File: src/rtl/writeback_stage.sv
// writeback_stage: MEM/WB pipeline register and writeback mux of the RV32I core.
// Captures the memory-stage result, extracts and extends load data, and drives
// the register-file write port. Misaligned loads are flagged and never written.
// Optional feature macro: WB_INSTRET_EN adds WB_instret_o, a wrapping count of
// instructions that leave the stage without faulting.
module writeback_stage #(
  parameter int CNT_W = 64
) (
  input  logic             clk_i,
  input  logic             rst_i,
  input  logic             MEM_valid_i,
  input  logic             MEM_reg_wr_en_i,
  input  logic [4:0]       MEM_rd_i,
  input  logic [1:0]       MEM_wb_sel_i,
  input  logic [31:0]      MEM_alu_result_i,
  input  logic [31:0]      MEM_pc_plus4_i,
  input  logic [31:0]      MEM_load_data_i,
  input  logic [2:0]       MEM_funct3_i,
  input  logic             stall_i,
  input  logic             flush_i,
  output logic             WB_valid_o,
  output logic             WB_reg_wr_en_o,
  output logic [4:0]       WB_rd_o,
  output logic [31:0]      WB_wr_data_o,
  output logic             WB_misalign_o
`ifdef WB_INSTRET_EN
  ,
  output logic [CNT_W-1:0] WB_instret_o
`endif
);

  // Writeback source encodings; 11 is reserved and behaves like the ALU path.
  localparam logic [1:0] SEL_ALU  = 2'b00;
  localparam logic [1:0] SEL_LOAD = 2'b01;
  localparam logic [1:0] SEL_LINK = 2'b10;

  // Load width/sign encodings from funct3.
  localparam logic [2:0] F3_LB  = 3'b000;
  localparam logic [2:0] F3_LH  = 3'b001;
  localparam logic [2:0] F3_LW  = 3'b010;
  localparam logic [2:0] F3_LBU = 3'b100;
  localparam logic [2:0] F3_LHU = 3'b101;

  // The counter needs at least one bit; an empty block documents the bound.
  generate
    if (CNT_W < 1) begin : g_cnt_w_invalid
    end
  endgenerate

  // Stage registers.
  logic        r_valid;
  logic        r_reg_wr_en;
  logic [4:0]  r_rd;
  logic [1:0]  r_wb_sel;
  logic [31:0] r_alu_result;
  logic [31:0] r_pc_plus4;
  logic [31:0] r_load_data;
  logic [2:0]  r_funct3;

  // Combinational results derived only from the stage registers.
  logic [1:0]  w_addr_lo;
  logic [7:0]  w_byte;
  logic [15:0] w_half;
  logic [31:0] w_load_val;
  logic        w_load_misaligned;
  logic        w_misalign;
  logic        w_wen;
  logic [31:0] w_sel_data;

  // Stage register update: flush beats stall, stall holds, otherwise capture.
  always_ff @(posedge clk_i or posedge rst_i) begin
    if (rst_i) begin
      r_valid      <= 1'b0;
      r_reg_wr_en  <= 1'b0;
      r_rd         <= 5'd0;
      r_wb_sel     <= 2'b00;
      r_alu_result <= 32'd0;
      r_pc_plus4   <= 32'd0;
      r_load_data  <= 32'd0;
      r_funct3     <= 3'b000;
    end else if (flush_i) begin
      r_valid      <= 1'b0;
      r_reg_wr_en  <= 1'b0;
      r_rd         <= 5'd0;
      r_wb_sel     <= 2'b00;
      r_alu_result <= 32'd0;
      r_pc_plus4   <= 32'd0;
      r_load_data  <= 32'd0;
      r_funct3     <= 3'b000;
    end else if (!stall_i) begin
      r_valid      <= MEM_valid_i;
      r_reg_wr_en  <= MEM_reg_wr_en_i;
      r_rd         <= MEM_rd_i;
      r_wb_sel     <= MEM_wb_sel_i;
      r_alu_result <= MEM_alu_result_i;
      r_pc_plus4   <= MEM_pc_plus4_i;
      r_load_data  <= MEM_load_data_i;
      r_funct3     <= MEM_funct3_i;
    end
  end

  // Byte/halfword lane selection and extension from the little-endian word.
  always_comb begin
    w_addr_lo = r_alu_result[1:0];
    case (w_addr_lo)
      2'd0:    w_byte = r_load_data[7:0];
      2'd1:    w_byte = r_load_data[15:8];
      2'd2:    w_byte = r_load_data[23:16];
      default: w_byte = r_load_data[31:24];
    endcase
    w_half = w_addr_lo[1] ? r_load_data[31:16] : r_load_data[15:0];
    w_load_misaligned = 1'b0;
    case (r_funct3)
      F3_LB:   w_load_val = {{24{w_byte[7]}}, w_byte};
      F3_LBU:  w_load_val = {24'd0, w_byte};
      F3_LH: begin
        w_load_val        = {{16{w_half[15]}}, w_half};
        w_load_misaligned = w_addr_lo[0];
      end
      F3_LHU: begin
        w_load_val        = {16'd0, w_half};
        w_load_misaligned = w_addr_lo[0];
      end
      F3_LW: begin
        w_load_val        = r_load_data;
        w_load_misaligned = (w_addr_lo != 2'd0);
      end
      // Undefined load encodings pass the raw word and never fault.
      default: w_load_val = r_load_data;
    endcase
  end

  // Writeback source mux and write qualification; rd and data are forced to
  // zero whenever no write happens because the bypass ignores the enable.
  always_comb begin
    case (r_wb_sel)
      SEL_LOAD: w_sel_data = w_load_val;
      SEL_LINK: w_sel_data = r_pc_plus4;
      SEL_ALU:  w_sel_data = r_alu_result;
      default:  w_sel_data = r_alu_result;
    endcase
    w_misalign = r_valid & (r_wb_sel == SEL_LOAD) & w_load_misaligned;
    w_wen      = r_valid & r_reg_wr_en & (r_rd != 5'd0) & ~w_misalign;
  end

  assign WB_valid_o     = r_valid;
  assign WB_misalign_o  = w_misalign;
  assign WB_reg_wr_en_o = w_wen;
  assign WB_rd_o        = w_wen ? r_rd : 5'd0;
  assign WB_wr_data_o   = w_wen ? w_sel_data : 32'd0;

`ifdef WB_INSTRET_EN
  logic [CNT_W-1:0] r_instret;
  logic             w_retire;

  // An instruction retires when it leaves the stage (no stall) without faulting.
  assign w_retire = r_valid & ~stall_i & ~w_misalign;

  // Retire counter, wrapping naturally at 2^CNT_W.
  always_ff @(posedge clk_i or posedge rst_i) begin
    if (rst_i) begin
      r_instret <= '0;
    end else if (w_retire) begin
      r_instret <= r_instret + 1'b1;
    end
  end

  assign WB_instret_o = r_instret;
`endif

endmodule

File: config.mk
export PLATFORM = asap7
export DESIGN_NAME = writeback_stage
export DESIGN_NICKNAME = d
export VERILOG_FILES = /design/src/rtl/writeback_stage.sv
export SDC_FILE = /design/constraint.sdc
export NUM_CORES = 1
export LEC_CHECK = 0
export ABC_AREA = 1
export BUFFER_PORTS_ARGS = -buffer_cell BUFx2_ASAP7_75t_R
export CAP_MARGIN = 20
export CORE_UTILIZATION = 23
export CORNER = TC
export CTS_CLUSTER_SIZE = 25
export DETAILED_ROUTE_END_ITERATION = 16
export PLACE_DENSITY = 0.54
export SETUP_SLACK_MARGIN = 50.0
export SLEW_MARGIN = 30
export SYNTH_ARGS = -nofsm -noshare
export SYNTH_HDL_FRONTEND = slang
export SYNTH_SLANG_ARGS = --single-unit
File: constraint.sdc
# times in ps, capacitances in fF
create_clock -name clk_i -period 1030 [get_ports clk_i]
set_input_delay 206 -clock clk_i [delete_from_list [all_inputs] [get_ports clk_i]]
set_output_delay 206 -clock clk_i [all_outputs]
set_load 3 [all_outputs]
File: asap7_excerpts/config.mk
# From asap7/config.mk (excerpt)
# A value set with ?= is a default, which the design's own settings replace.
export DONT_USE_CELLS          = *x1p*_ASAP7* *xp*_ASAP7*
export DONT_USE_CELLS          += SDF* ICG*
export PLACE_DENSITY ?= 0.60
export MIN_ROUTING_LAYER       ?= M2
export MIN_CLK_ROUTING_LAYER   ?= M4
export MAX_ROUTING_LAYER       ?= M7
File: asap7_excerpts/tech.lef
# From asap7/lef/asap7_tech_1x_201209.lef (excerpt)
LAYER M2
  TYPE ROUTING ;
  DIRECTION HORIZONTAL ;
  WIDTH 0.018 ;
  PITCH 0.045 0.036 ;
END M2
LAYER M3
  TYPE ROUTING ;
  DIRECTION VERTICAL ;
  PITCH 0.036 ;
  WIDTH 0.018 ;
END M3
LAYER M4
  TYPE ROUTING ;
  DIRECTION HORIZONTAL ;
  PITCH 0.048 ;
  WIDTH 0.024 ;
END M4
LAYER M5
  TYPE ROUTING ;
  DIRECTION VERTICAL ;
  PITCH 0.048 ;
  WIDTH 0.024 ;
END M5
LAYER M6
  TYPE ROUTING ;
  DIRECTION HORIZONTAL ;
  PITCH 0.064 ;
  WIDTH 0.032 ;
END M6
LAYER M7
  TYPE ROUTING ;
  DIRECTION VERTICAL ;
  PITCH 0.064 ;
  WIDTH 0.032 ;
  TYPE ROUTING ;
  DIRECTION VERTICAL ;
END M7
# From asap7/lef/asap7sc7p5t_28_R_1x_220121a.lef (excerpt)
SITE asap7sc7p5t
  CLASS CORE ;
  SIZE 0.054 BY 0.270 ;
END asap7sc7p5t
File: asap7_excerpts/setRC.tcl
# From asap7/setRC.tcl (excerpt)
# Resistance in kohm and capacitance in fF, per um of wire. Final timing uses extracted values instead.
set_layer_rc -layer M2 -resistance 4.62311E-02 -capacitance 1.84542E-01
set_layer_rc -layer M3 -resistance 3.63251E-02 -capacitance 1.53955E-01
set_layer_rc -layer M4 -resistance 2.03083E-02 -capacitance 1.89434E-01
set_layer_rc -layer M5 -resistance 1.93005E-02 -capacitance 1.71593E-01
set_layer_rc -layer M6 -resistance 1.18619E-02 -capacitance 1.76146E-01
set_layer_rc -layer M7 -resistance 1.25311E-02 -capacitance 1.47030E-01
set_wire_rc -signal -resistance 3.23151E-02 -capacitance 1.73323E-01
set_wire_rc -clock -resistance 5.13971E-02 -capacitance 1.44549E-01
File: asap7_excerpts/cells.lib
/* Excerpt of the cell library that the flow read, with its values unchanged. Cells: for some kinds
   of gate, the type with the most total area after synthesis of the first run. Some cells of the
   worst setup path after layout of the first run are included. Delay tables are given for some arcs
   of that path, cut to the rows and columns near its slews and loads. Of an arc's conditions, only
   those that set its delay on the path are kept. Further tables are examples, with their first few
   index points only. All files have the units and conditions of the first. Other cells, attributes
   and tables are omitted. */
/* asap7/lib/NLDM/asap7sc7p5t_AO_RVT_TT_nldm_211120.lib.gz */
library (asap7sc7p5t_AO_RVT_TT_nldm_211120) {
  delay_model : table_lookup;
  capacitive_load_unit (1,ff);
  leakage_power_unit : "1pW";
  time_unit : "1ps";
  voltage_unit : "1V";
  input_threshold_pct_fall : 50;
  input_threshold_pct_rise : 50;
  nom_temperature : 25;
  nom_voltage : 0.7;
  output_threshold_pct_fall : 50;
  output_threshold_pct_rise : 50;
  slew_lower_threshold_pct_fall : 10;
  slew_lower_threshold_pct_rise : 10;
  slew_upper_threshold_pct_fall : 90;
  slew_upper_threshold_pct_rise : 90;
  operating_conditions (PVT_0P7V_25C) {
    process : 1;
    temperature : 25;
    voltage : 0.7;
  }
  lu_table_template (delay_template_7x7_x1) {
    variable_1 : input_net_transition;
    variable_2 : total_output_net_capacitance;
  }
  cell (AOI21x1_ASAP7_75t_R) {
    area : 0.11664;
    pin (Y) {
      direction : output;
      function : "(!A1 * !B) + (!A2 * !B)";
      max_capacitance : 23.04;
      timing () {
        related_pin : "A1";
        timing_sense : negative_unate;
        timing_type : combinational;
        cell_fall (delay_template_7x7_x1) {
          index_1 ("10, 20, 40");
          index_2 ("0.36, 0.72, 1.44");
          values ( \
            "8.50124, 9.59464, 11.6793", \
            "10.8871, 12.3065, 14.8763", \
            "13.9507, 15.9235, 19.3821" \
          );
        }
      }
    }
    pin (A1) {
      direction : input;
      capacitance : 1.11252;
      rise_capacitance : 1.09883;
      fall_capacitance : 1.11252;
    }
    pin (A2) {
      direction : input;
      capacitance : 0.963289;
      rise_capacitance : 0.963289;
      fall_capacitance : 0.962465;
    }
    pin (B) {
      direction : input;
      capacitance : 1.13437;
      rise_capacitance : 1.13437;
      fall_capacitance : 1.1324;
    }
  }
  cell (AOI22x1_ASAP7_75t_R) {
    area : 0.1458;
    pin (Y) {
      direction : output;
      function : "(!A1 * !B1) + (!A1 * !B2) + (!A2 * !B1) + (!A2 * !B2)";
      max_capacitance : 46.08;
      timing () {
        related_pin : "A1";
        timing_sense : negative_unate;
        timing_type : combinational;
        when : "(A2 * !B1 * B2)";
        cell_rise (delay_template_7x7_x1) {
          index_1 ("20, 40, 80");
          index_2 ("0.72, 1.44");
          values ( \
            "16.7676, 19.6", \
            "21.9126, 25.5721", \
            "28.8162, 33.653" \
          );
        }
      }
    }
    pin (A1) {
      direction : input;
      capacitance : 1.07125;
      rise_capacitance : 1.07125;
      fall_capacitance : 1.05369;
    }
    pin (A2) {
      direction : input;
      capacitance : 1.20547;
      rise_capacitance : 1.20541;
      fall_capacitance : 1.20547;
    }
    pin (B1) {
      direction : input;
      capacitance : 0.977455;
      rise_capacitance : 0.977455;
      fall_capacitance : 0.976512;
    }
    pin (B2) {
      direction : input;
      capacitance : 1.12135;
      rise_capacitance : 1.10734;
      fall_capacitance : 1.12135;
    }
  }
}
/* asap7/lib/NLDM/asap7sc7p5t_INVBUF_RVT_TT_nldm_220122.lib.gz */
library (asap7sc7p5t_INVBUF_RVT_TT_nldm_211120) {
  lu_table_template (delay_template_7x7_x1) {
    variable_1 : input_net_transition;
    variable_2 : total_output_net_capacitance;
  }
  cell (BUFx2_ASAP7_75t_R) {
    area : 0.0729;
    pin (Y) {
      direction : output;
      function : "A";
      max_capacitance : 92.16;
      timing () {
        related_pin : "A";
        timing_sense : positive_unate;
        timing_type : combinational;
        cell_fall (delay_template_7x7_x1) {
          index_1 ("10, 20, 40");
          index_2 ("2.88, 5.76");
          values ( \
            "23.2247, 28.4881", \
            "26.8191, 32.0155", \
            "33.4216, 38.7057" \
          );
        }
      }
    }
    pin (A) {
      direction : input;
      capacitance : 0.534279;
      rise_capacitance : 0.534279;
      fall_capacitance : 0.53423;
    }
  }
  cell (BUFx3_ASAP7_75t_R) {
    area : 0.08748;
    pin (Y) {
      direction : output;
      function : "A";
      max_capacitance : 92.16;
      timing () {
        related_pin : "A";
        timing_sense : positive_unate;
        timing_type : combinational;
        cell_rise (delay_template_7x7_x1) {
          index_1 ("10, 20, 40");
          index_2 ("23.04, 46.08, 92.16");
          values ( \
            "46.9681, 77.5072, 138.462", \
            "50.1283, 80.6707, 141.619", \
            "55.5787, 85.9752, 146.954" \
          );
        }
      }
    }
    pin (A) {
      direction : input;
      capacitance : 0.62959;
      rise_capacitance : 0.62959;
      fall_capacitance : 0.629566;
    }
  }
  cell (INVx1_ASAP7_75t_R) {
    area : 0.04374;
    leakage_power () {
      value : 51.1588;
    }
    pin (Y) {
      direction : output;
      function : "!A";
      max_capacitance : 46.08;
    }
    pin (A) {
      direction : input;
      capacitance : 0.619928;
      rise_capacitance : 0.619928;
      fall_capacitance : 0.619647;
    }
  }
}
/* asap7/lib/NLDM/asap7sc7p5t_OA_RVT_TT_nldm_211120.lib.gz */
library (asap7sc7p5t_OA_RVT_TT_nldm_211120) {
  power_lut_template (power_template_7x7_x1) {
    variable_1 : input_transition_time;
    variable_2 : total_output_net_capacitance;
  }
  cell (OAI21x1_ASAP7_75t_R) {
    area : 0.11664;
    leakage_power () {
      value : 140.085;
    }
    pin (Y) {
      direction : output;
      function : "(!A1 * !A2) + (!B)";
      max_capacitance : 46.08;
      internal_power () {
        related_pin : "B";
        when : "(!A1 * A2)";
        rise_power (power_template_7x7_x1) {
          index_1 ("5, 10");
          index_2 ("0.72, 1.44, 2.88");
          values ( \
            "0.340016, 0.343668, 0.349536", \
            "0.330112, 0.336726, 0.33913" \
          );
        }
      }
    }
    pin (A1) {
      direction : input;
      capacitance : 1.1124;
      rise_capacitance : 1.1124;
      fall_capacitance : 1.09705;
    }
    pin (A2) {
      direction : input;
      capacitance : 0.952497;
      rise_capacitance : 0.952497;
      fall_capacitance : 0.952422;
    }
    pin (B) {
      direction : input;
      capacitance : 1.25069;
      rise_capacitance : 1.24855;
      fall_capacitance : 1.25069;
    }
  }
}
/* asap7/lib/NLDM/asap7sc7p5t_SEQ_RVT_TT_nldm_220123.lib */
library (asap7sc7p5t_SEQ_RVT_TT_nldm_220123) {
  lu_table_template (delay_template_7x7) {
    variable_1 : input_net_transition;
    variable_2 : total_output_net_capacitance;
  }
  power_lut_template (passive_power_template_7x1) {
    variable_1 : input_transition_time;
  }
  cell (DFFASRHQNx1_ASAP7_75t_R) {
    area : 0.37908;
    leakage_power () {
      value : 288.555;
    }
    pin (QN) {
      direction : output;
      function : "IQN";
      max_capacitance : 46.08;
      timing () {
        related_pin : "CLK";
        timing_sense : non_unate;
        timing_type : rising_edge;
        cell_fall (delay_template_7x7) {
          index_1 ("20, 40");
          index_2 ("2.88, 5.76, 11.52");
          values ( \
            "72.3062, 85.7377, 107.359", \
            "77.9739, 91.4094, 113.046" \
          );
        }
      }
    }
    pin (CLK) {
      direction : input;
      capacitance : 0.462899;
      rise_capacitance : 0.462899;
      fall_capacitance : 0.461096;
      internal_power () {
        when : "(!D * !RESETN * !SETN * !QN)";
        rise_power (passive_power_template_7x1) {
          index_1 ("5, 10, 20");
          values ( \
            "0.267014, 0.264108, 0.259228" \
          );
        }
      }
    }
    pin (D) {
      direction : input;
      capacitance : 0.561679;
      rise_capacitance : 0.561679;
      fall_capacitance : 0.558755;
    }
    pin (RESETN) {
      direction : input;
      capacitance : 0.73979;
      rise_capacitance : 0.73979;
      fall_capacitance : 0.737324;
    }
    pin (SETN) {
      direction : input;
      capacitance : 1.07945;
      rise_capacitance : 1.07724;
      fall_capacitance : 1.07945;
    }
    ff (IQN,IQNN) {
      clear : "!SETN";
      clocked_on : "CLK";
      next_state : "!D";
      preset : "!RESETN";
    }
  }
}
/* asap7/lib/NLDM/asap7sc7p5t_SIMPLE_RVT_TT_nldm_211120.lib.gz */
library (asap7sc7p5t_SIMPLE_RVT_TT_nldm_211120) {
  lu_table_template (delay_template_7x7_x1) {
    variable_1 : input_net_transition;
    variable_2 : total_output_net_capacitance;
  }
  cell (NOR2x2_ASAP7_75t_R) {
    area : 0.1458;
    pin (Y) {
      direction : output;
      function : "(!A * !B)";
      max_capacitance : 92.16;
      timing () {
        related_pin : "A";
        timing_sense : negative_unate;
        timing_type : combinational;
        cell_fall (delay_template_7x7_x1) {
          index_1 ("160, 320");
          index_2 ("5.76, 11.52, 23.04");
          values ( \
            "51.1371, 69.0059, 96.1744", \
            "69.1675, 93.7369, 130.099" \
          );
        }
      }
    }
    pin (A) {
      direction : input;
      capacitance : 1.93079;
      rise_capacitance : 1.86264;
      fall_capacitance : 1.93079;
    }
    pin (B) {
      direction : input;
      capacitance : 2.05083;
      rise_capacitance : 2.05083;
      fall_capacitance : 2.04352;
    }
  }
}
; Word-level counts from Yosys, hierarchy flattened
; Cells that the tools add are included.
[word_totals]
reg_bits = 108
inputBits = 112
word_cells = 51
[op_classes]
mux = 23
n_reduce_logical = 5
n_eq_ne = 9
bitwise = 6
[ops]
columns = cell, n
row1 = $mux W32, 7
row2 = $pmux W32 S4, 1
row3 = $pmux W32 S2, 1
row4 = $pmux W8 S3, 1
row5 = $mux W16, 1
row6 = $mux W5, 3
row7 = $eq A3 B3 Y1 const B, 2
row8 = $mux W3, 2
row9 = $and A1 B1 Y1, 5
row10 = $reduce_bool A5 Y1, 1
row11 = $eq A2 B1 Y1 const B, 2
row12 = $eq A2 B2 Y1 const B, 2
row13 = $mux W1, 4
row14 = $mux W2, 2
row15 = $eq A3 B1 Y1 const B, 1
row16 = $eq A3 B2 Y1 const B, 1
row17 = $logic_not A3 Y1, 1
row18 = $logic_not A2 Y1, 1
row19 = $ne A2 B1 Y1 const B, 1
row20 = $pmux W1 S2, 1
row21 = $reduce_bool A2 Y1, 1
row22 = $reduce_or A2 Y1, 1
row23 = $not A1 Y1, 1

; Depth between registers and ports, before layout
; Gate-level depths: netlist of the first run.
[logic_depth]
depth_word = 7
mapped_depth = 8
mapped_depth_nobuf = 7

; Worst setup path before layout of the first run
; Ideal clock, no wire load.
[synth_path]
path_kind = register to output
startpoint = register r_alu_result[0]
endpoint = output WB_wr_data_o[21]
t_arrival_ps = 246.2
slack_ps = 577.8
stages_incl_launch_ff = 8
required_ps = 824.0
cell_sequence = DFFASRHQNx1 INVx1 OAI21x1 NAND2x2 OAI21x1 BUFx6f OAI21x1 AOI21x1
[synth_via]
elab_chain_len = 6
[synth_rtl]
columns = element, line_no
row1 = from (decl), 55  ; logic [31:0] r_alu_result;
row2 = from (signal assigned), 95  ; r_alu_result <= MEM_alu_result_i;
row3 = branches (longest 5 deep; another with $pmux W32 S4), -
row4 = $mux W32 *, 150  ; assign WB_wr_data_o = w_wen ? w_sel_data : 32'd0;
row5 = to (decl), 24  ; output logic [31:0] WB_wr_data_o,
; Every way passes the cells marked *.

; Worst setup path in the final report of the first run
[layout_path]
startpoint = register r_wb_sel[1]
endpoint = output WB_wr_data_o[7]
[layout_via]
elab_chain_len = 6
[layout_rtl]
columns = element, line_no
row1 = from (decl), 54  ; logic [1:0] r_wb_sel;
row2 = from (signal assigned), 94  ; r_wb_sel <= MEM_wb_sel_i;
row3 = $eq A2 B1 Y1, "136, 142"
row4 = $and A1 B1 Y1 (2 in series), 142  ; w_misalign = r_valid & (r_wb_sel == SEL_LOAD) & w_load_misaligned;
row5 = $not A1 Y1, 143  ; w_wen = r_valid & r_reg_wr_en & (r_rd != 5'd0) & ~w_misalign;
row6 = $and A1 B1 Y1, 143
row7 = $mux W32 *, 150
; Every way passes the cells marked *; elsewhere a longest branch is shown, timed or not.

; The excerpt's cells in the synthesized netlist of the first run
[synth_cell_usage]
columns = cell, n, area_um2
row1 = DFFASRHQNx1, 108, 40.941
row2 = OAI21x1, 90, 10.498
row3 = INVx1, 146, 6.386
row4 = AOI22x1, 32, 4.666
row5 = AOI21x1, 36, 4.199
row6 = BUFx2, 47, 3.426
row7 = NOR2x2, 4, 0.583
row8 = BUFx3, 1, 0.087
row9 = types not in the excerpt (20), 261, 26.769
row10 = all cells, 725, 97.555

; Worst setup path after layout of the first run, arc by arc
; With extracted wires. A load is pins plus wire; the timer also models wire resistance, so a delay can differ from the table's value at that load.
[layout_path_start]
path_kind = register to output
launch_clk_at_ps = 71.1
[layout_arcs]
columns = cell, arc, edges, wire_delay_in_ps, input_slew_ps, fanout, load_fF, cell_delay_ps, t_out_ps
row1 = DFFASRHQNx1, CLK -> QN, rise -> fall, 0.0, 30.9, 3, 4.04, 80.7, 151.7
row2 = NOR2x1, A -> Y, fall -> rise, 0.2, 47.3, 1, 0.67, 17.2, 169.1
row3 = BUFx3, A -> Y, rise -> rise, 0.0, 15.8, 33, 47.65, 74.6, 243.7
row4 = NOR2x2, A -> Y, rise -> fall, 9.4, 160.0, 8, 12.73, 70.5, 323.6
row5 = BUFx12f, A -> Y, fall -> fall, 4.2, 84.7, 15, 19.40, 38.7, 366.5
row6 = AOI22x1, A1 -> Y, fall -> rise, 9.4, 36.8, 1, 1.27, 23.7, 399.6
row7 = AOI21x1, A1 -> Y, rise -> fall, 0.1, 37.4, 1, 1.18, 17.5, 417.3
row8 = BUFx2, A -> Y, fall -> fall, 0.2, 32.7, 1, 3.15, 31.4, 448.8
[layout_path_end]
t_arrival_ps = 449.1
required_ps = 824.0
slack_ps = 374.9

==> run metrics, run 1 <==
run status finished, final reports clean; routability cong. 0.554; drt total wl 2880 um; io pins 152; ys flop type DFFASRHQNx1; flop and latch count out of synthesis 108; placed instance count 1,089; DR WL M3 1300 um; # clock sinks 108; DR iter-0 viols 138; Reg area 40.9 um^2; Clk pwr share 29.4%; critical-path cell list NOR2x1, BUFx3, NOR2x2, BUFx12f, AOI22x1, AOI21x1, BUFx2; cell count after synthesis 725; Setup crit end kind primary output; Clock Pin Slew Worst Setup and Hold Paths 32 ps; Hold Buf Count CTS 0; TritonCTS Buffers 9; pwr/cell area 2050 nW/um^2; Distinct cells, synth 28; Netlist Area Pre-Place 97.6 um^2; Sw Share 39.5%; Leakage 77.1 nW; Worst slew margin 36.5%; top cell type's share of synthesized area 42.0%; Via Count 7,384; vias in the first global route 6,722; DR DRC count 0; Worst VDD drop 0.000657 V; switching power 0.0000949 W; GRT Overall Usage 6.98%; ys async rst share 100%; DIE AREA 510 um^2; fmax 1530 MHz; multi-input logic area 45.0 um^2; hold crit path type reg2reg; CP max-delay cell DFFASRHQNx1; total power 0.000240 W; Post-CTS Setup Inserts 0; fin. max-slew vios 0; RSZ-0062 raised after global routing no; FP Rows 75; critical path data arrival time 449 ps; ranking of synthesized cells by area DFFASRHQNx1 (42%), OAI21x1 (11%), OA21x2 (10%); CTS Buffer Depth 2; most common cell after layout, fill and taps aside BUFx2; TritonCTS clock tree done; Final ANT Viol Nets 0; wire length on M2 1180 um; Non-Filler Instances 1,109; Slew @ Worst Pin 203 ps; final hold violation count 0; Port Buffer Count 151; most frequent cells in the layout BUFx2 (150), INVx1 (143), DFFASRHQNx1 (108), TIEHIx1 (108), OA21x2 (98); max incr delay on CP 81 ps; fin nets 1,066; total number of yosys warnings 1; GR Overflow Total 0; die width 22.6 um; Root Buffer BUFx4; number of fill cells in the layout 2,037; ratio of cells with drive above 1 in the final layout 32.0%; Avg WL per Cell 2.60 um; Via density 6.66; crit path time final 655 ps; Comb pwr share 29.8%; Worst Path Max Fanout 33; Max-Cap Viols 0; worst hold slack 54.2 ps; Clock Skew 0 ps; largest net degree at the start of global routing 66; M4 WL 254 um; DPL Wire Length 2060 um; Clock Latency Late Sink 72 ps; Critical Path RT 824 ps; P&R area growth vs syn 19.7%; Final Cycle Share 63.6%; P_int 0.000145 W; global-route wire length before repair 4210 um; Seq/Total Area, Yosys 42.0%; post_cts resized 0; ant diodes 0; Die Y 22.6 um; Sequential Power Share 40.9%; Setup-failing EPs final 0; CP Launch Type register; area leader, netlist DFFASRHQNx1; starting density of the core 23.5%; First-pass DRT Iterations 4; Final Core Density 28.1%; Setup TNS 0 ps; H-tree Lvls 3; Avg Inst Size Synth 0.135 um^2; Setup CP Type reg2out; Core Box Area 416 um^2
## per-stage QoR
stage / instance area [um^2] / setup WS (ps)
global placement: 114 / 419
global route: 117 / 356
floorplan: 102 / 536
detailed placement: 114 / 415
finish: 117 / 375
CTS: 116 / 326
## layout make-up
class | instances | share of cell area [%]
clock buffers | 11 | 1.11
clock inverters | 5 | 0.350
inverters | 150 | 5.76
multi-input cells | 412 | 38.6
flip-flops and latches | 108 | 35.1
well taps | 150 | 3.75
tie cells | 108 | 4.04
repair buffers | 165 | 11.4
## worst max-delay path: cells and delay by family (launching register included)
| kind | cells | cell delay (ps) |
|---|---|---|
| compound gates | 2 | 41 |
| buf+inv | 3 | 145 |
| flops | 1 | 81 |
| simple gates | 2 | 88 |
## registers in the layout, indices dropped and copies added (netlist names)
| signal | flops |
|---|---|
| r_rd | 5 |
| r_reg_wr_en | 1 |
| WB_valid_o | 1 |
| r_wb_sel | 2 |
| r_alu_result | 32 |
| r_pc_plus4 | 32 |
| r_funct3 | 3 |
| r_load_data | 32 |
## power groups by stage
stage                     clock [W]  sequential [W]  combinational [W]
after global placement            0        0.000101          0.0000693
final                     0.0000704       0.0000980          0.0000715
after floorplan                   0        0.000100          0.0000566
after detailed placement          0        0.000101          0.0000701
after global routing      0.0000773       0.0000985          0.0000758
after CTS                 0.0000740       0.0000981          0.0000702
## path summary, 6_finish.rpt
path | start | endpoint | slack, ps | cells past startpoint
setup / recovery | r_wb_sel[1] | WB_wr_data_o[7] | 375 | 7
hold / removal | r_pc_plus4[15] | r_pc_plus4[15] | 54 | 1
setup reg to reg | r_alu_result[1] | r_alu_result[1] | 806 | 4
hold reg to reg | r_pc_plus4[15] | r_pc_plus4[15] | 54 | 1
max in group asynchronous | rst_i | r_funct3[1] | 706 | 5
min in group asynchronous | rst_i | r_pc_plus4[14] | 156 | 2
## cell usage after synthesis (2+ instances only)
cell type    instances
INVx1              146
DFFASRHQNx1        108
OA21x2              98
OAI21x1             90
OR3x1               57
BUFx2               47
AOI21x1             36
AOI22x1             32
NAND2x1             29
NOR2x1              25
OAI22x1              9
AND2x2               8
AO22x1               7
OA211x2              6
AOI221x1             5
BUFx12f              4
NOR2x2               4
NAND2x2              3
INVx2                2
## routing by layer
metal  track usage [%]  up-vias
M7                   0        -
M6                   0        0
M5                2.75        2
M4                2.57       95
M3                12.8      432
M2                16.3     4124
M1                   -     2731
## cell families (layout without fill, tap and decap cells)
group,after synthesis,in the layout,synth area share [%]
DFF,108,108,42.0
AOI/OAI and AO/OA,284,284,34.2
buffers and inverters,204,331,11.8
and+or+nand+nor,128,128,11.9
other,1,108,0.0448
Power figures use the tool's default switching activity.
==> run 2, diff against run 1 <==
clock period = 680 ps   (was 1030 ps; I/O delays follow)
==> run metrics, run 2 (synthesis results as in run 1) <==
run status finished, final reports clean; Root Buffer BUFx4; max incr delay on CP 132 ps (+52 ps); Leakage 77.7 nW (+0.77%); GR Layer Usage M2 16.1% (-0.19 points); H-tree Lvls 3 (unchanged); Die Y 22.6 um (unchanged); io pins 152 (unchanged); hold path start r_pc_plus4[10]; TritonCTS Buffers 9 (unchanged); switching power 0.000141 W (+48%); final hold violation count 0 (unchanged); most frequent cells in the layout BUFx2 (153), INVx1 (142), DFFASRHQNx1 (108), TIEHIx1 (108), OA21x2 (98); drt total wl 2850 um (-0.94%); fin. max-slew vios 0 (unchanged); RSZ-0062 raised after global routing no; routability cong. 0.567 (+2.4%); Port Buffer Count 151 (unchanged); P_int 0.000218 W (+51%); most used cell, CP OAI21x1; Sw Share 39.2% (-0.35 points); GR Overflow Total 0 (unchanged); FP Rows 75 (unchanged); P&R area growth vs syn 20.0%; fmax 1670 MHz; Setup TNS 0 ps (unchanged); Worst Path Max Fanout 19 (-42%); Worst VDD drop 0.000972 V (+48%); pwr/cell area 3070 nW/um^2 (+49%); Final Cycle Share 88.1%; r2r setup slk 427 ps (-378 ps); dpl cell area 114 um^2 (about the same); Core Box Area 416 um^2 (unchanged); Worst slew margin 43.4% (+6.8 points); largest net degree at the start of global routing 82 (+24%); CP max-delay cell DFFASRHQNx1; die width 22.6 um (unchanged); Via Count 7,394 (+0.14%); Hold Buf Count CTS 0 (unchanged); # clock sinks 108 (unchanged); top flop regs r_alu_result x32, r_load_data x32, r_pc_plus4 x32; most common cell after layout, fill and taps aside BUFx2; CP startpoint r_alu_result[1]; Slew @ Worst Pin 181 ps (-21.9 ps); DR iter-0 viols 121 (-12%); CP Launch Type register; Post-CTS Setup Inserts 0 (unchanged); Sequential Power Share 41.6% (+0.7 points); GR Layer Usage M3 12.6% (-0.27 points); M4 Track Usage GR 2.73% (+0.17 points); Clock Latency Late Sink 69 ps (-3 ps); ratio of cells with drive above 1 in the final layout 32.1% (+0.10 points); DR DRC count 0 (unchanged); Via density 6.67 (+0.14%); vias in the first global route 6,776 (+0.80%); Clock Skew 0 ps (unchanged); Bufs and invs on worst path 1 (-2); fin area 117 um^2 (+0.27%); DPL Wire Length 2050 um (-0.63%); TritonCTS clock tree done; hold crit path type reg2reg; grt peak-use layer M2; CTS Buffer Depth 2 (unchanged); critical path data arrival time 463 ps (+14 ps); GRT Overall Usage 6.86% (-0.13 points); Crit Reg-Reg Endpoint r_alu_result[1]; Setup-failing EPs final 0 (unchanged); Critical Path RT 544 ps (-280 ps); Setup crit end kind primary output; global-route wire length before repair 4210 um (about the same); DIE AREA 510 um^2 (unchanged); Reg2Reg Depth 3 (-1); Final ANT Viol Nets 0 (unchanged); Critical Path Stages 7 (unchanged); fin nets 1,066 (unchanged); Max-Cap Viols 0 (unchanged); critical-path cell list AND2x2, OAI21x1, NAND2x2, OAI21x1, OAI21x1, AOI21x1, BUFx2; CP top delay family compound AO/OA/AOI/OAI gates; Clock Pin Slew Worst Setup and Hold Paths 33 ps (about the same); Setup CP Type reg2out; Critical path destination WB_wr_data_o[22]; Comb pwr share 30.2% (+0.4 points); First-pass DRT Iterations 4 (unchanged); ant diodes 0 (unchanged); crit path time final 599 ps; Final Core Density 28.2% (+0.077 points); Avg WL per Cell 2.57 um (-0.94%); Clk pwr share 28.2% (-1.2 points); starting density of the core 23.5% (unchanged); worst reg2reg path startpoint r_alu_result[1]
-- run 2: cell types whose count changed in the layout (fill, tap and decap cells not counted), moves of 2 or more --
cell / previous run / this run
BUFx2: 150 / 153
INVx4: 4 / 2
BUFx12f: 1 / 4
BUFx3: 9 / 6
BUFx6f: 0 / 2
BUFx16f: 2 / 0
-- run 2: how the worst min path moves through the flow --
stage	endpoint	slack, ps	cells past startpoint
2_1_floorplan	r_pc_plus4[0]	55	1
3_3_place_gp	r_pc_plus4[9]	56	1
3_5_place_dp	r_pc_plus4[6]	56	1
4_1_cts	r_pc_plus4[29]	55	1
5_1_grt	r_pc_plus4[1]	56	1
6_report	r_pc_plus4[10]	55	1
-- run 2: layout make-up --
class	instances	area (um^2)
Sequential cell	108	40.9
Multi-Input combinational cell	412	45.0
Inverter	150	6.75
Clock buffer	13	1.34
Tie cell	108	4.72
Tap cell	150	4.37
Timing Repair Buffer	165	13.7
Fill cell	2030	298
Clock inverter	3	0.248
-- run 2: stage by stage --
step	power, W	hold WS, ps	cells	worst slack (ps)
2_1_floorplan	0.000237	54.7	832	256
3_5_place_dp	0.000260	56.5	1088	131
3_3_place_gp	0.000258	56.2	1086	137
5_1_grt	0.000376	56.1	1109	55.9
6_report	0.000359	54.7	1109	80.6
4_1_cts	0.000362	55.0	1104	74.1
-- run 2: worst reg2reg max path, stage delays in order (launching register included) --
cell         delay, ps
DFFASRHQNx1        132
INVx1               54
OA21x2              33
OA21x2              21
-- run 2: timing repair --
item	4_1_cts	5_1_grt
endpoints found under the setup margin	15	9
cloned	0	0
gates resized for setup	1	1
-- run 2: power groups by stage --
stage | Sequential (W) | Clock [W] | Combinational (W)
after floorplan | 0.000151 | 0 | 0.0000858
after global placement | 0.000154 | 0 | 0.000105
after detailed placement | 0.000154 | 0 | 0.000106
after CTS | 0.000149 | 0.000106 | 0.000107
after global routing | 0.000150 | 0.000111 | 0.000115
final | 0.000149 | 0.000101 | 0.000108
-- run 2: per-layer routing --
layer / share of wire [%] / wire length, um
M2: 42 / 1190
M3: 45 / 1280
M4: 8.6 / 245
M5: 4.9 / 140
M6: 0 / 0
M7: 0 / 0
==> run 3, diff against run 2 <==
GPL_ROUTABILITY_DRIVEN = 0   (was not set)
PLACE_DENSITY = not set   (was 0.54)
==> run metrics, run 3 (synthesis results as in run 1) <==
Setup TNS 0 ps (unchanged); Clock Pin Slew Worst Setup and Hold Paths 32 ps (about the same); Non-Filler Instances 1,114 (+0.45%); Avg WL per Cell 2.61 um (+1.6%); Critical Path RT 544 ps (about the same); hold path start r_pc_plus4[14]; r2r setup slk 425 ps (-2 ps); most frequent cells in the layout BUFx2 (152), INVx1 (142), DFFASRHQNx1 (108), TIEHIx1 (108), OA21x2 (98); fmax 1670 MHz (+0.27%); hold depth 1 (unchanged); Final Core Density 28.4% (+0.25 points); vias in the first global route 6,773 (-0.044%); Worst VDD drop 0.000873 V (-10%); ratio of cells with drive above 1 in the final layout 32.5% (+0.35 points); most common cell after layout, fill and taps aside BUFx2; Root Buffer BUFx4; Final ANT Viol Nets 0 (unchanged); Slew @ Worst Pin 201 ps (+20.0 ps); Clock Skew 0 ps (unchanged); Die Y 22.6 um (unchanged); critical path data arrival time 462 ps (-2 ps); Setup crit end kind primary output; die width 22.6 um (unchanged); H-tree Lvls 3 (unchanged); Worst slew margin 37.1% (-6.2 points); hold crit path type reg2reg; DIE AREA 510 um^2 (unchanged); Hold Buf Count CTS 0 (unchanged); Reg area 40.9 um^2 (unchanged); TritonCTS clock tree done; CP Launch Type register; pwr/cell area 3090 nW/um^2 (+0.73%); RSZ-0062 raised after global routing no; P&R area growth vs syn 21.1%; Final Cycle Share 87.9% (-0.23 points); Setup-failing EPs final 0 (unchanged); Clock Latency Late Sink 70 ps (about the same); final hold violation count 0 (unchanged); DPL Wire Length 2170 um (+5.7%); drt total wl 2910 um (+2.1%); placed instance count 1,094 (+0.55%); crit path time final 598 ps (-1.60 ps); Leakage 79.5 nW (+2.4%); Via Count 7,483 (+1.2%); Via density 6.72 (+0.75%); largest net degree at the start of global routing 68 (-17%); M4 WL 292 um (+19%); Setup CP Type reg2out; number of fill cells in the layout 1,932 (-4.8%); Worst Path Max Fanout 32 (+13); FP Rows 75 (unchanged); global-route wire length before repair 4260 um (+1.3%); starting density of the core 23.5% (unchanged); multi-input logic area 45.0 um^2 (unchanged); io pins 152 (unchanged); Max-Cap Viols 0 (unchanged); TritonCTS Buffers 9 (unchanged); First-pass DRT Iterations 4 (unchanged); run status finished, final reports clean; Hold Path Sink r_pc_plus4[14]; fin nets 1,071 (+0.47%); DR iter-0 viols 100 (-17%); top flop regs r_alu_result x32, r_load_data x32, r_pc_plus4 x32; Crit Reg-Reg Endpoint r_alu_result[1]; fin. max-slew vios 0 (unchanged); GR Overflow Total 0 (unchanged); Reg2Reg Depth 4 (+1); worst reg2reg path startpoint r_alu_result[1]; GRT Overall Usage 7.00% (+0.14 points); Core Box Area 416 um^2 (unchanged); DR WL M3 1320 um (+3.0%); CTS Buffer Depth 2 (unchanged); Port Buffer Count 151 (unchanged); ant diodes 0 (unchanged); DR DRC count 0 (unchanged); wire length on M2 1130 um (-4.9%); # clock sinks 108 (unchanged)
## run 3: cell types whose count changed in the layout (fill, tap and decap cells not counted), moves of 2 or more
cell     delta
BUFx3       +2
INVx3       +2
BUFx10      +2
BUFx16f     +3
## run 3: cell type report
class                      count  area share (%)
sequential                   108            34.6
tie                          108            4.00
timing repair buffer         170            12.4
tap                          150            3.70
inverter                     150            5.71
multi-input combinational    412            38.1
clock inverter                 3           0.197
clock buffer                  13            1.22
## run 3: critical path, stage by stage (launching register included)
cell and delay (ps):
DFFASRHQNx1 59, BUFx3 58, INVx3 42, NOR2x1 31, NAND2x1 15, AOI21x1 22, NOR2x2 28, INVx4 50
AOI21x1 24, BUFx2 31
## run 3: metrics by stage
step / instance area, um^2 / power [W] / hold slack [ps] / worst slack (ps)
finish: 118 / 0.000365 / 54.2 / 82.2
global placement: 114 / 0.000258 / 56.4 / 143
global route: 118 / 0.000381 / 56.2 / 52.6
CTS: 117 / 0.000368 / 54.9 / 72.0
floorplan: 102 / 0.000237 / 54.7 / 256
detailed placement: 115 / 0.000262 / 56.3 / 129
## run 3: repair_timing
action	in CTS	in global routing
endpoints found under the hold margin	0	0
endpoints found under the setup margin	20	20
resized for setup	1	1
gates cloned	0	0
setup buffers	0	0
pin swaps	0	0
## run 3: where the power goes
| part | internal (W) | switching, W | total (W) | leakage, nW |
|---|---|---|---|---|
| Clock | 0.0000399 | 0.0000651 | 0.000105 | 2.01 |
| Sequential | 0.000139 | 0.00000961 | 0.000149 | 17.0 |
| Combinational | 0.0000440 | 0.0000671 | 0.000111 | 60.5 |
## run 3: layer usage
layer / global-route usage, % / part of all wire (%) / up-vias
M6: 0 / 0 / 0
M5: 3.08 / 6.0 / 2
M1: - / - / 2741
M7: 0 / 0 / -
M4: 2.78 / 10 / 99
M3: 12.7 / 45 / 468
M2: 16.0 / 39 / 4173
## run 3: worst max-delay path by stage
stage / endpoint / cells past startpoint / slack (ps) / from
after global routing: WB_wr_data_o[4] / 9 / 53 / r_funct3[1]
after global placement: WB_wr_data_o[15] / 9 / 143 / r_funct3[1]
after CTS: WB_wr_data_o[4] / 9 / 72 / r_funct3[1]
after detailed placement: WB_wr_data_o[4] / 9 / 129 / r_funct3[1]
final: WB_wr_data_o[9] / 9 / 82 / r_funct3[1]
after floorplan: WB_valid_o / 1 / 256 / rst_i
